$ cat src/rtl/iq_lane_packer.sv
// iq_lane_packer: buffers NUM_CH I/Q transfers in a FIFO and serialises them as LANE_W-bit framed beats.
// Defining IQ_LANE_PACKER_TEST_PATTERN_EN adds i_pattern_sel, an internal ramp source that bypasses the FIFO.
module iq_lane_packer #(
  parameter int SAMPLE_W   = 12,
  parameter int LANE_W     = 6,
  parameter int NUM_CH     = 1,
  parameter int FIFO_DEPTH = 8,
  parameter int PREFILL    = 2
) (
  input  logic                        i_fpga_clk,
  input  logic                        i_fpga_rst,
`ifdef IQ_LANE_PACKER_TEST_PATTERN_EN
  input  logic                        i_pattern_sel,
`endif
  input  logic                        i_iq_valid,
  output logic                        o_iq_ready,
  input  logic [NUM_CH*SAMPLE_W-1:0]  i_idata,
  input  logic [NUM_CH*SAMPLE_W-1:0]  i_qdata,
  output logic                        o_tx_valid,
  output logic                        o_tx_frame,
  output logic [LANE_W-1:0]           o_tx_data,
  output logic                        o_underflow,
  output logic [15:0]                 o_underflow_cnt,
  output logic [$clog2(FIFO_DEPTH):0] o_fifo_level
);

  localparam int SEGS    = SAMPLE_W / LANE_W;
  localparam int BEATS   = 2 * NUM_CH * SEGS;
  localparam int ENTRY_W = 2 * NUM_CH * SAMPLE_W;
  localparam int AW      = $clog2(FIFO_DEPTH);
  localparam int LVW     = AW + 1;
  localparam int BW      = $clog2(BEATS);

  localparam logic [LVW-1:0] DEPTH_LVL   = LVW'(FIFO_DEPTH);
  localparam logic [LVW-1:0] PREFILL_LVL = LVW'(PREFILL);
  localparam logic [BW-1:0]  LAST_BEAT   = BW'(BEATS - 1);
  localparam logic [BW-1:0]  HALF_BEATS  = BW'(BEATS / 2);

  typedef enum logic [1:0] {S_IDLE, S_STREAM, S_PATTERN} state_e;

  state_e              state_q, state_d;
  logic [BW-1:0]       beat_q, beat_d;
  logic [ENTRY_W-1:0]  entry_q, entry_d;
  logic [ENTRY_W-1:0]  wr_entry, pat_entry;
  logic [ENTRY_W-1:0]  mem_q [FIFO_DEPTH];
  logic [AW-1:0]       wr_ptr_q, wr_ptr_d, rd_ptr_q, rd_ptr_d;
  logic [LVW-1:0]      level_q, level_d;
  logic [SAMPLE_W-1:0] ramp_q, ramp_d;
  logic [15:0]         ucnt_q, ucnt_d;
  logic [LANE_W-1:0]   data_q, data_d;
  logic                ready_q, ready_d;
  logic                valid_q, valid_d;
  logic                frame_q, frame_d;
  logic                under_q, under_d;
  logic                wr_en, pop, load_pat, pattern_sel;

`ifdef IQ_LANE_PACKER_TEST_PATTERN_EN
  assign pattern_sel = i_pattern_sel;
`else
  assign pattern_sel = 1'b0;
`endif

  // Entry layout puts sample s (beat order: ch0 I, ch0 Q, ch1 I, ...) at bits [s*SAMPLE_W +: SAMPLE_W].
  always_comb begin
    wr_entry  = '0;
    pat_entry = '0;
    for (int ch = 0; ch < NUM_CH; ch++) begin
      wr_entry[2*ch*SAMPLE_W +: SAMPLE_W]      = i_idata[ch*SAMPLE_W +: SAMPLE_W];
      wr_entry[(2*ch+1)*SAMPLE_W +: SAMPLE_W]  = i_qdata[ch*SAMPLE_W +: SAMPLE_W];
      pat_entry[2*ch*SAMPLE_W +: SAMPLE_W]     = ramp_q;
      pat_entry[(2*ch+1)*SAMPLE_W +: SAMPLE_W] = ~ramp_q;
    end
  end

  function automatic logic [LANE_W-1:0] beat_seg(input logic [ENTRY_W-1:0] e,
                                                 input logic [BW-1:0]      b);
    int smp, seg;
    smp = int'(b) / SEGS;
    seg = int'(b) % SEGS;
    return e[(smp*SEGS + SEGS-1-seg)*LANE_W +: LANE_W];
  endfunction

  // NOTE: every signal written here gets a default first, so no path can infer a latch.
  always_comb begin
    state_d  = state_q;
    beat_d   = beat_q;
    entry_d  = entry_q;
    ramp_d   = ramp_q;
    ucnt_d   = ucnt_q;
    under_d  = 1'b0;
    pop      = 1'b0;
    load_pat = 1'b0;
    wr_en    = i_iq_valid & ready_q;

    if (state_q == S_IDLE || beat_q == LAST_BEAT) begin
      // Sequence boundary: choose what feeds the next sequence.
      beat_d = '0;
      if (pattern_sel) begin
        load_pat = 1'b1;
        state_d  = S_PATTERN;
      end else if (state_q == S_PATTERN) begin
        state_d = S_IDLE;
      end else if (state_q == S_IDLE) begin
        if (level_q >= PREFILL_LVL) begin
          pop     = 1'b1;
          state_d = S_STREAM;
        end
      end else if (level_q != '0) begin
        pop = 1'b1;
      end else begin
        state_d = S_IDLE;
        under_d = 1'b1;
        if (ucnt_q != 16'hFFFF) ucnt_d = ucnt_q + 16'd1;
      end
    end else begin
      beat_d = beat_q + BW'(1);
    end

    if (pop) entry_d = mem_q[rd_ptr_q];
    if (load_pat) begin
      entry_d = pat_entry;
      ramp_d  = ramp_q + SAMPLE_W'(1);
    end

    rd_ptr_d = rd_ptr_q + AW'(pop);
    wr_ptr_d = wr_ptr_q + AW'(wr_en);
    level_d  = level_q + LVW'(wr_en) - LVW'(pop);
    if (state_d == S_PATTERN) begin
      rd_ptr_d = '0;
      wr_ptr_d = '0;
      level_d  = '0;
    end

    ready_d = (state_d != S_PATTERN) && (level_d != DEPTH_LVL);
    valid_d = (state_d != S_IDLE);
    frame_d = valid_d && (beat_d < HALF_BEATS);
    data_d  = valid_d ? beat_seg(entry_d, beat_d) : '0;
  end

  // NOTE: state registers use non-blocking assignments so every flop samples pre-edge values.
  always_ff @(posedge i_fpga_clk) begin
    if (i_fpga_rst) begin
      state_q  <= S_IDLE;
      beat_q   <= '0;
      entry_q  <= '0;
      ramp_q   <= '0;
      ucnt_q   <= '0;
      rd_ptr_q <= '0;
      wr_ptr_q <= '0;
      level_q  <= '0;
      ready_q  <= 1'b0;
      valid_q  <= 1'b0;
      frame_q  <= 1'b0;
      data_q   <= '0;
      under_q  <= 1'b0;
    end else begin
      state_q  <= state_d;
      beat_q   <= beat_d;
      entry_q  <= entry_d;
      ramp_q   <= ramp_d;
      ucnt_q   <= ucnt_d;
      rd_ptr_q <= rd_ptr_d;
      wr_ptr_q <= wr_ptr_d;
      level_q  <= level_d;
      ready_q  <= ready_d;
      valid_q  <= valid_d;
      frame_q  <= frame_d;
      data_q   <= data_d;
      under_q  <= under_d;
    end
  end

  // NOTE: the storage array is not reset; level and pointers alone decide which entries are live.
  always_ff @(posedge i_fpga_clk) begin
    if (wr_en) mem_q[wr_ptr_q] <= wr_entry;
  end

  assign o_iq_ready      = ready_q;
  assign o_tx_valid      = valid_q;
  assign o_tx_frame      = frame_q;
  assign o_tx_data       = data_q;
  assign o_underflow     = under_q;
  assign o_underflow_cnt = ucnt_q;
  assign o_fifo_level    = level_q;

endmodule

$ cat config.mk
export PLATFORM = ihp-sg13g2
export DESIGN_NAME = iq_lane_packer
export DESIGN_NICKNAME = d
export VERILOG_FILES = /design/src/rtl/iq_lane_packer.sv
export SDC_FILE = /design/constraint.sdc
export NUM_CORES = 1
export LEC_CHECK = 0
export ABC_AREA = 1
export BUFFER_PORTS_ARGS = -buffer_cell sg13g2_buf_4
export CELL_PAD_IN_SITES_DETAIL_PLACEMENT = 1
export CELL_PAD_IN_SITES_GLOBAL_PLACEMENT = 1
export CORE_ASPECT_RATIO = 1.5
export CORE_MARGIN = 25
export CORE_UTILIZATION = 52
export DETAILED_ROUTE_END_ITERATION = 10
export HOLD_SLACK_MARGIN = 0.08
export PLACE_DENSITY = 0.94
export SLEW_MARGIN = 10
export SYNTH_ARGS = -nofsm -noshare
export SYNTH_HDL_FRONTEND = slang
export SYNTH_SLANG_ARGS = --single-unit
$ cat constraint.sdc
create_clock -name i_fpga_clk -period 2.4 [get_ports i_fpga_clk]
set_input_delay 0.48 -clock i_fpga_clk [delete_from_list [all_inputs] [get_ports i_fpga_clk]]
set_output_delay 0.48 -clock i_fpga_clk [all_outputs]
set_load 0.02 [all_outputs]
$ cat ihp-sg13g2_excerpts/config.mk
# Excerpt of ihp-sg13g2/config.mk
# The design's config.mk overrides what is set with ?=.
export DONT_USE_CELLS += \
sg13g2_lgcp_1 \
sg13g2_sighold \
sg13g2_slgcp_1 \
sg13g2_dfrbp_2
export IO_PLACER_V ?= Metal2
export IO_PLACER_H ?= Metal3
export CORE_MARGIN ?= 17.5
export PLACE_DENSITY ?= 0.65
export MIN_ROUTING_LAYER    ?= Metal2
export MAX_ROUTING_LAYER    ?= Metal5
$ cat ihp-sg13g2_excerpts/tech.lef
# Excerpt of ihp-sg13g2/lef/sg13g2_tech.lef
LAYER Metal1
  TYPE ROUTING ;
  DIRECTION HORIZONTAL ;
  PITCH 0.42 ;
  WIDTH 0.16 ;
END Metal1
LAYER Metal2
  TYPE ROUTING ;
  DIRECTION VERTICAL ;
  PITCH 0.48 ;
  WIDTH 0.20 ;
END Metal2
LAYER Metal3
  TYPE ROUTING ;
  DIRECTION HORIZONTAL ;
  PITCH 0.42 ;
  WIDTH 0.20 ;
END Metal3
LAYER Metal4
  TYPE ROUTING ;
  DIRECTION VERTICAL ;
  PITCH 0.48 ;
  WIDTH 0.20 ;
END Metal4
LAYER Metal5
  TYPE ROUTING ;
  DIRECTION HORIZONTAL ;
  PITCH 0.42 ;
  WIDTH 0.20 ;
END Metal5
# Excerpt of ihp-sg13g2/lef/sg13g2_stdcell.lef
SITE CoreSite
  CLASS CORE ;
  SIZE 0.48 BY 3.78 ;
END CoreSite
$ cat ihp-sg13g2_excerpts/setRC.tcl
# Excerpt of ihp-sg13g2/setRC.tcl
# Resistance in kohm and capacitance in pF, per um of wire. Final timing uses extracted values instead.
set_layer_rc -layer Metal2 -resistance 2.53519E-03 -capacitance 1.69121E-04
set_layer_rc -layer Metal3 -resistance 1.54329E-03 -capacitance 1.82832E-04
set_layer_rc -layer Metal4 -resistance 6.31424E-04 -capacitance 1.66454E-04
set_layer_rc -layer Metal5 -resistance 6.84051E-04 -capacitance 8.57431E-05
set_wire_rc -signal -resistance 2.07259E-03 -capacitance 1.73072E-04
set_wire_rc -clock -resistance 2.48603E-03 -capacitance 1.44812E-04
$ cat ihp-sg13g2_excerpts/cells.lib
/* Parts of the Liberty data used for synthesis and timing (excerpt, values as in the source). It
   holds, for a selection of cell families, the type with the most total area after synthesis. Some
   cells of the worst setup path after synthesis are included. Some of that path's arcs have their
   delay table, with only the index points near the path's slews and loads. Further tables are
   examples, with their first few index points only. Everything else is left out. */
/* ihp-sg13g2/lib/sg13g2_stdcell_typ_1p20V_25C.lib */
library (sg13g2_stdcell_typ_1p20V_25C) {
  delay_model : table_lookup;
  capacitive_load_unit (1,pf);
  leakage_power_unit : "1pW";
  time_unit : "1ns";
  voltage_unit : "1V";
  input_threshold_pct_fall : 50;
  input_threshold_pct_rise : 50;
  nom_temperature : 25;
  nom_voltage : 1.2;
  output_threshold_pct_fall : 50;
  output_threshold_pct_rise : 50;
  slew_lower_threshold_pct_fall : 20;
  slew_lower_threshold_pct_rise : 20;
  slew_upper_threshold_pct_fall : 80;
  slew_upper_threshold_pct_rise : 80;
  operating_conditions (sg13g2_stdcell_typ_1p20V_25C) {
    process : 1;
    temperature : 25;
    voltage : 1.2;
  }
  lu_table_template (TIMING_DELAY_7x7ds1) {
    variable_1 : input_net_transition;
    variable_2 : total_output_net_capacitance;
  }
  power_lut_template (passive_POWER_7x1ds1) {
    variable_1 : input_transition_time;
  }
  cell (sg13g2_a21oi_1) {
    area : 9.072;
    cell_leakage_power : 114.477;
    pin (Y) {
      direction : "output";
      function : "!((A1*A2)+B1)";
    }
    pin (A1) {
      direction : "input";
      capacitance : 0.00301392;
    }
    pin (A2) {
      direction : "input";
      capacitance : 0.00304949;
    }
    pin (B1) {
      direction : "input";
      capacitance : 0.00287829;
    }
  }
  cell (sg13g2_buf_16) {
    area : 45.36;
    pin (X) {
      direction : "output";
      function : "A";
      timing () {
        related_pin : "A";
        timing_sense : positive_unate;
        timing_type : combinational;
        cell_fall (TIMING_DELAY_7x7ds1) {
          index_1 ("0.0186, 0.0966");
          index_2 ("0.001, 0.3744, 0.624");
          values ( \
            "0.0631229, 0.12956, 0.165312", \
            "0.100157, 0.167888, 0.203552" \
          );
        }
      }
    }
    pin (A) {
      direction : "input";
      capacitance : 0.0170499;
    }
  }
  cell (sg13g2_dfrbpq_1) {
    area : 48.9888;
    cell_leakage_power : 510.516;
    pin (Q) {
      direction : "output";
      function : "IQ";
      timing () {
        related_pin : "CLK";
        timing_sense : non_unate;
        timing_type : rising_edge;
        cell_rise (TIMING_DELAY_7x7ds1) {
          index_1 ("0.0186, 0.0966");
          index_2 ("0.0234, 0.039, 0.0648");
          values ( \
            "0.221556, 0.264872, 0.336742", \
            "0.259702, 0.303134, 0.374646" \
          );
        }
      }
    }
    pin (CLK) {
      direction : "input";
      capacitance : 0.00276968;
      internal_power () {
        rise_power (passive_POWER_7x1ds1) {
          index_1 ("0.0186, 0.0966, 0.174");
          values ( \
            "0.0110468, 0.0106605, 0.0106869" \
          );
        }
      }
    }
    pin (D) {
      direction : "input";
      capacitance : 0.00141962;
    }
    pin (RESET_B) {
      direction : "input";
      capacitance : 0.00508666;
    }
    ff (IQ,IQN) {
      clear : "RESET_B'";
      clocked_on : "CLK";
      next_state : "D";
    }
  }
  cell (sg13g2_nand2_1) {
    area : 7.2576;
    cell_leakage_power : 81.2456;
    pin (Y) {
      direction : "output";
      function : "!(A*B)";
    }
    pin (A) {
      direction : "input";
      capacitance : 0.00288593;
    }
    pin (B) {
      direction : "input";
      capacitance : 0.00297812;
    }
  }
  cell (sg13g2_nand2_2) {
    area : 10.8864;
    pin (Y) {
      direction : "output";
      function : "!(A*B)";
      timing () {
        related_pin : "A";
        timing_sense : negative_unate;
        timing_type : combinational;
        cell_fall (TIMING_DELAY_7x7ds1) {
          index_1 ("0.0186, 0.0966, 0.174");
          index_2 ("0.001, 0.0468");
          values ( \
            "0.027759, 0.128487", \
            "0.0486642, 0.169885", \
            "0.0604594, 0.205843" \
          );
        }
      }
    }
    pin (A) {
      direction : "input";
      capacitance : 0.00559162;
    }
    pin (B) {
      direction : "input";
      capacitance : 0.00571313;
    }
  }
  cell (sg13g2_nand3_1) {
    area : 9.072;
    pin (Y) {
      direction : "output";
      function : "!(A*B*C)";
      timing () {
        related_pin : "A";
        timing_sense : negative_unate;
        timing_type : combinational;
        cell_fall (TIMING_DELAY_7x7ds1) {
          index_1 ("0.0966, 0.174");
          index_2 ("0.001, 0.0234, 0.039");
          values ( \
            "0.0694206, 0.217081, 0.310674", \
            "0.0856332, 0.252329, 0.347774" \
          );
        }
      }
    }
    pin (A) {
      direction : "input";
      capacitance : 0.00287977;
    }
    pin (B) {
      direction : "input";
      capacitance : 0.00300949;
    }
    pin (C) {
      direction : "input";
      capacitance : 0.00297917;
    }
  }
  cell (sg13g2_nor2_2) {
    area : 10.8864;
    pin (Y) {
      direction : "output";
      function : "!(A+B)";
      timing () {
        related_pin : "B";
        timing_sense : negative_unate;
        timing_type : combinational;
        cell_rise (TIMING_DELAY_7x7ds1) {
          index_1 ("0.0186, 0.0966, 0.174");
          index_2 ("0.001, 0.0234");
          values ( \
            "0.0310609, 0.0993172", \
            "0.0515849, 0.133242", \
            "0.062146, 0.161613" \
          );
        }
      }
    }
    pin (A) {
      direction : "input";
      capacitance : 0.00580332;
    }
    pin (B) {
      direction : "input";
      capacitance : 0.00560432;
    }
  }
  cell (sg13g2_o21ai_1) {
    area : 9.072;
    cell_leakage_power : 126.64;
    pin (Y) {
      direction : "output";
      function : "!((A1+A2)*B1)";
    }
    pin (A1) {
      direction : "input";
      capacitance : 0.00337155;
    }
    pin (A2) {
      direction : "input";
      capacitance : 0.0033406;
    }
    pin (B1) {
      direction : "input";
      capacitance : 0.00320963;
    }
  }
}
Use of the excerpt's cells after synthesis --
Instances and area:
- dfrbpq_1 | number 256, total area 12541.1 um2
- o21ai_1 | number 317, total area 2875.8 um2
- nand2_1 | number 242, total area 1756.3 um2
- a21oi_1 | number 114, total area 1034.2 um2
- nand3_1 | number 92, total area 834.6 um2
- nand2_2 | number 8, total area 87.1 um2
- nor2_2 | number 8, total area 87.1 um2
- buf_16 | number 1, total area 45.4 um2
- other types (21) | number 385, total area 2766.6 um2
- total | number 1423, total area 22028.3 um2

Slew, load and delay along the worst setup path after synthesis --
No wires, ideal clock.
Launch: path kind register to register, clock arrival at the launching flip-flop 0.0000 ns
Arc by arc:
- dfrbpq_1 | pins CLK->Q, edges rise->rise, slew at the input 0.0000 ns, load capacitance 0.0402 pF, arc delay 0.2591 ns
- nand2_2 | pins A->Y, edges rise->fall, slew at the input 0.1704 ns, load capacitance 0.0136 pF, arc delay 0.0997 ns
- nor3_2 | pins C->Y, edges fall->rise, slew at the input 0.0765 ns, load capacitance 0.0104 pF, arc delay 0.1070 ns
- nand4_1 | pins A->Y, edges rise->fall, slew at the input 0.1083 ns, load capacitance 0.0082 pF, arc delay 0.1470 ns
- nor3_2 | pins C->Y, edges fall->rise, slew at the input 0.1370 ns, load capacitance 0.0058 pF, arc delay 0.1003 ns
- nand4_1 | pins A->Y, edges rise->fall, slew at the input 0.0905 ns, load capacitance 0.0133 pF, arc delay 0.1833 ns
- nor3_2 | pins C->Y, edges fall->rise, slew at the input 0.1856 ns, load capacitance 0.0088 pF, arc delay 0.1246 ns
- nand3_1 | pins A->Y, edges rise->fall, slew at the input 0.1141 ns, load capacitance 0.0036 pF, arc delay 0.0904 ns
- buf_4 | pins A->X, edges fall->fall, slew at the input 0.0701 ns, load capacitance 0.0393 pF, arc delay 0.1140 ns
- buf_16 | pins A->X, edges fall->fall, slew at the input 0.0455 ns, load capacitance 0.0286 pF, arc delay 0.0809 ns
- nand3_1 | pins A->Y, edges fall->rise, slew at the input 0.0223 ns, load capacitance 0.0057 pF, arc delay 0.0402 ns
- nand2_2 | pins A->Y, edges rise->fall, slew at the input 0.0605 ns, load capacitance 0.0055 pF, arc delay 0.0499 ns
- nor2_2 | pins B->Y, edges fall->rise, slew at the input 0.0366 ns, load capacitance 0.0014 pF, arc delay 0.0371 ns
At the end point: arrival 1.4335 ns, data required time 2.2818 ns, setup slack 0.8484 ns

==> summary.txt <==
Critical path
  • Worst R2R End: o_underflow_cnt[4]
  • CP dominant cell by count: nor3_2
  • Reg2Reg Depth: 11
  • Worst Path Buf+Inv: 1
  • Setup CP Type: flip-flop to flip-flop
  • Slowest cell on crit path: nand3_1
  • CP max FO: 8
  • Worst EP arrival: 2210 ps
  • RR Startpoint: o_underflow_cnt[0]
  • Slowest stage delay, CP: 260 ps
  • Crit. End Element: flip-flop
  • CP delay by family, top: simple AND/OR/NAND/NOR gates
  • Critical path startpoint category: flip-flop
  • FF-to-FF setup slack: 350 ps
  • CP cell instances: nand2_2 > nor3_2 > nand4_1 > nor3_2 > nand4_1 > nor3_2 > nand3_1 > buf_1 > nand3_1 > nand2_1 > nor2_1
  • WP data required: 2560 ps

Timing
  • Max transition margin: 84.6%
  • Minimum clock period: 2050 ps
  • Hold Violations, Final: 0
  • Setup_tns: 0 ps
  • Final period utilization: 85.3%
  • Setup Skew: 7.34 ps
  • Slew at the pin with the worst max-slew slack: 387 ps
  • RSZ-0062 raised after global routing: no
  • Fmax: 489 MHz
  • Max-fanout violation count: 0
  • Max Slew Vio Count: 0
  • # setup viols final: 0
  • PnR worst setup slack: 354 ps

Drt
  • Wl on Metal2: 30.1 mm
  • Drt pass-1 iters: 5
  • Remaining DRCs: 0
  • Routed length on Metal3: 19.2 mm
  • Via count: 11200
  • Per-cell routed wire length: 29.0 µm
  • Wire length on Metal4: 3.31 mm
  • DRT Wirelength: 52.6 mm
  • Top Layer Used: Metal5
  • DRT antenna net count: 0
  • Vias per Instance: 6.16
  • Starting DRT DRC Count: 890

Clock tree
  • CTS tree: built
  • Number of H-tree levels: 3
  • PostCTS Resize Cnt: 0
  • Hold Buf Count CTS: 0
  • Latest clock arrival within the worst-skew pair: 290 ps
  • CTS sink cnt: 256
  • Worst-path clk slew: 20 ps
  • Postcts setup bufs: 0
  • CTS root buf: buf_8
  • Clock Path Buffers: 3
  • CTS buffer count: 41

Min path
  • Hold crit path type: flip-flop to flip-flop
  • Hold path cells: 2
  • Hold endpoint: mem_q[4][2]
  • Min-delay src: mem_q[4][2]

Die
  • Row cnt: 66
  • Width of the die: 218 µm
  • Die height: 302 µm
  • I/O pin cnt: 57
  • N_taps: 0
  • Core box area: 41800 µm²
  • Initial Util: 52.7%
  • Die ar.: 65900 µm²

Pwr
  • Leakage: 0.873 µW
  • Worst vdd ir: 13.8 mV
  • Power Dens Cells: 513 nW/µm²

Final layout
  • # diodes: 0
  • Final net count: 1842
  • Most frequent cells in the layout: 317 x o21ai_1, 256 x dfrbpq_1, 256 x tiehi
  • Share of layout cells above drive strength 1: 7.23%
  • Commonest non-fill, non-tap cell in the layout: o21ai_1
  • Cell area after layout: 26600 µm²
  • Area growth, synth to finish: 20.6%

Logic synthesis
  • Compound-Gate Fraction of Synth Area: 18.5%
  • XOR/XNOR Fraction of Synth Area: 0.659%
  • Post-Syn Area: 22000 µm²
  • Post-synthesis simple-gate area fraction: 15.9%
  • Cell variety after synth: 29
  • Post-synthesis mux area share: 0%
  • Sequential cell area fraction in the yosys report: 56.9%
  • Post-Syn Instances: 1423
  • Yosys Warn Count: 1
  • Largest family of logic cells by synthesized area: compound AO/OA/AOI/OAI gates
  • Flops & latches, synth: 256
  • Syn Area/Cell: 15.5 µm²

Placement
  • DP HPWL: 36.4 mm
  • Port Buffers: 56
  • GP Congestion: 0.505
  • Pre-CTS setup slack: 452 ps
  • Placed Area: 24900 µm²

Job
  • Max-Cap Viols: 0

GRT
  • Largest net degree at the start of global routing: 9
  • Initial antenna violation count: 0
  • Total global routing overflow: 0
  • First-pass GRT wire length: 81.8 mm
  • GR Util All Layers: 10.7%
  • Vias in the first global route: 11000

Run status
  • Status: finished, final reports clean
-- state kept, by name, indices dropped and copies added, names as in the netlist --
signal / count
o_iq_ready: 1
o_tx_frame: 1
wr_ptr_q: 3
o_underflow_cnt: 16
o_tx_valid: 1
mem_q: 192
beat_q: 2
o_fifo_level: 4
state_q: 2
o_tx_data: 6
o_underflow: 1
rd_ptr_q: 3
entry_q: 24
-- how the worst max path moves through the flow --
stage | from | endpoint | slack (ps) | cells past startpoint
2_1_floorplan | o_underflow_cnt[0] | o_underflow_cnt[0] | 850 | 12
3_3_place_gp | o_underflow_cnt[0] | o_underflow_cnt[6] | 570 | 11
3_5_place_dp | o_underflow_cnt[0] | o_underflow_cnt[5] | 450 | 11
4_1_cts | o_underflow_cnt[0] | o_underflow_cnt[4] | 350 | 11
5_1_grt | o_underflow_cnt[0] | o_underflow_cnt[4] | 80 | 11
6_report | o_underflow_cnt[0] | o_underflow_cnt[4] | 350 | 11
-- worst register-to-register path, stage by stage (launching register included) --
cell and delay, ps:
dfrbpq_1 250, nand2_2 110, nor3_2 150, nand4_1 190
nor3_2 120, nand4_1 220, nor3_2 160, nand3_1 260
buf_1 210, nand3_1 100, nand2_1 80, nor2_1 80
-- area by class of cell --
type	count	area, µm²
Multi-Input combinational cell	891	7720
Fill cell	2835	15200
Clock buffer	41	1660
Sequential cell	256	12500
Tie cell	256	1860
Timing Repair Buffer	186	1780
Inverter	183	1000
-- where the power goes --
part / total, µW / switching [µW] / internal (µW)
clock: 3470 / 1260 / 2210
combinational: 2760 / 1850 / 916
sequential: 7400 / 345 / 7060
-- logic make-up (layout without fill, tap and decap cells) --
logic type,Yosys count,in the layout
compound gates,444,444
simple gates,437,437
buf+inv,275,410
flops,256,256
xor+xnor,10,10
other cells,1,256
-- synthesized netlist by cell type --
cell / instances / share of area [%]
a21oi_1: 114 / 4.7
a21oi_2: 3 / 0.20
a221oi_1: 1 / 0.066
a22oi_1: 9 / 0.44
and2_1: 23 / 0.95
buf_1: 78 / 2.6
buf_16: 1 / 0.21
buf_2: 10 / 0.41
buf_4: 2 / 0.13
buf_8: 1 / 0.11
dfrbpq_1: 256 / 57
inv_1: 181 / 4.5
inv_2: 1 / 0.033
inv_4: 1 / 0.049
nand2_1: 242 / 8.0
nand2_2: 8 / 0.40
nand2b_1: 7 / 0.29
nand3_1: 92 / 3.8
nand4_1: 2 / 0.099
nor2_1: 40 / 1.3
nor2_2: 8 / 0.40
nor2b_1: 4 / 0.16
nor2b_2: 1 / 0.058
nor3_1: 7 / 0.29
nor3_2: 3 / 0.22
o21ai_1: 317 / 13
tiehi: 1 / 0.033
xnor2_1: 9 / 0.59
xor2_1: 1 / 0.066
-- per-layer routing --
layer,vias up,global-route usage (%)
Metal5,-,0
Metal4,6,0.626
Metal3,417,13.2
Metal2,5350,31.2
Metal1,5388,-
-- per-stage QoR --
stage / total power, µW / hold slack, ps / instances / utilization (%)
6_report: 13600 / 290 / 1813 / 63.6
5_1_grt: 14200 / 302 / 1813 / 63.6
4_1_cts: 13600 / 292 / 1813 / 63.6
3_5_place_dp: 10000 / 282 / 1772 / 59.6
3_3_place_gp: 9870 / 277 / 1772 / 59.6
2_1_floorplan: 9060 / 268 / 1678 / -
Note: power is estimated with default switching activity, not from simulation.
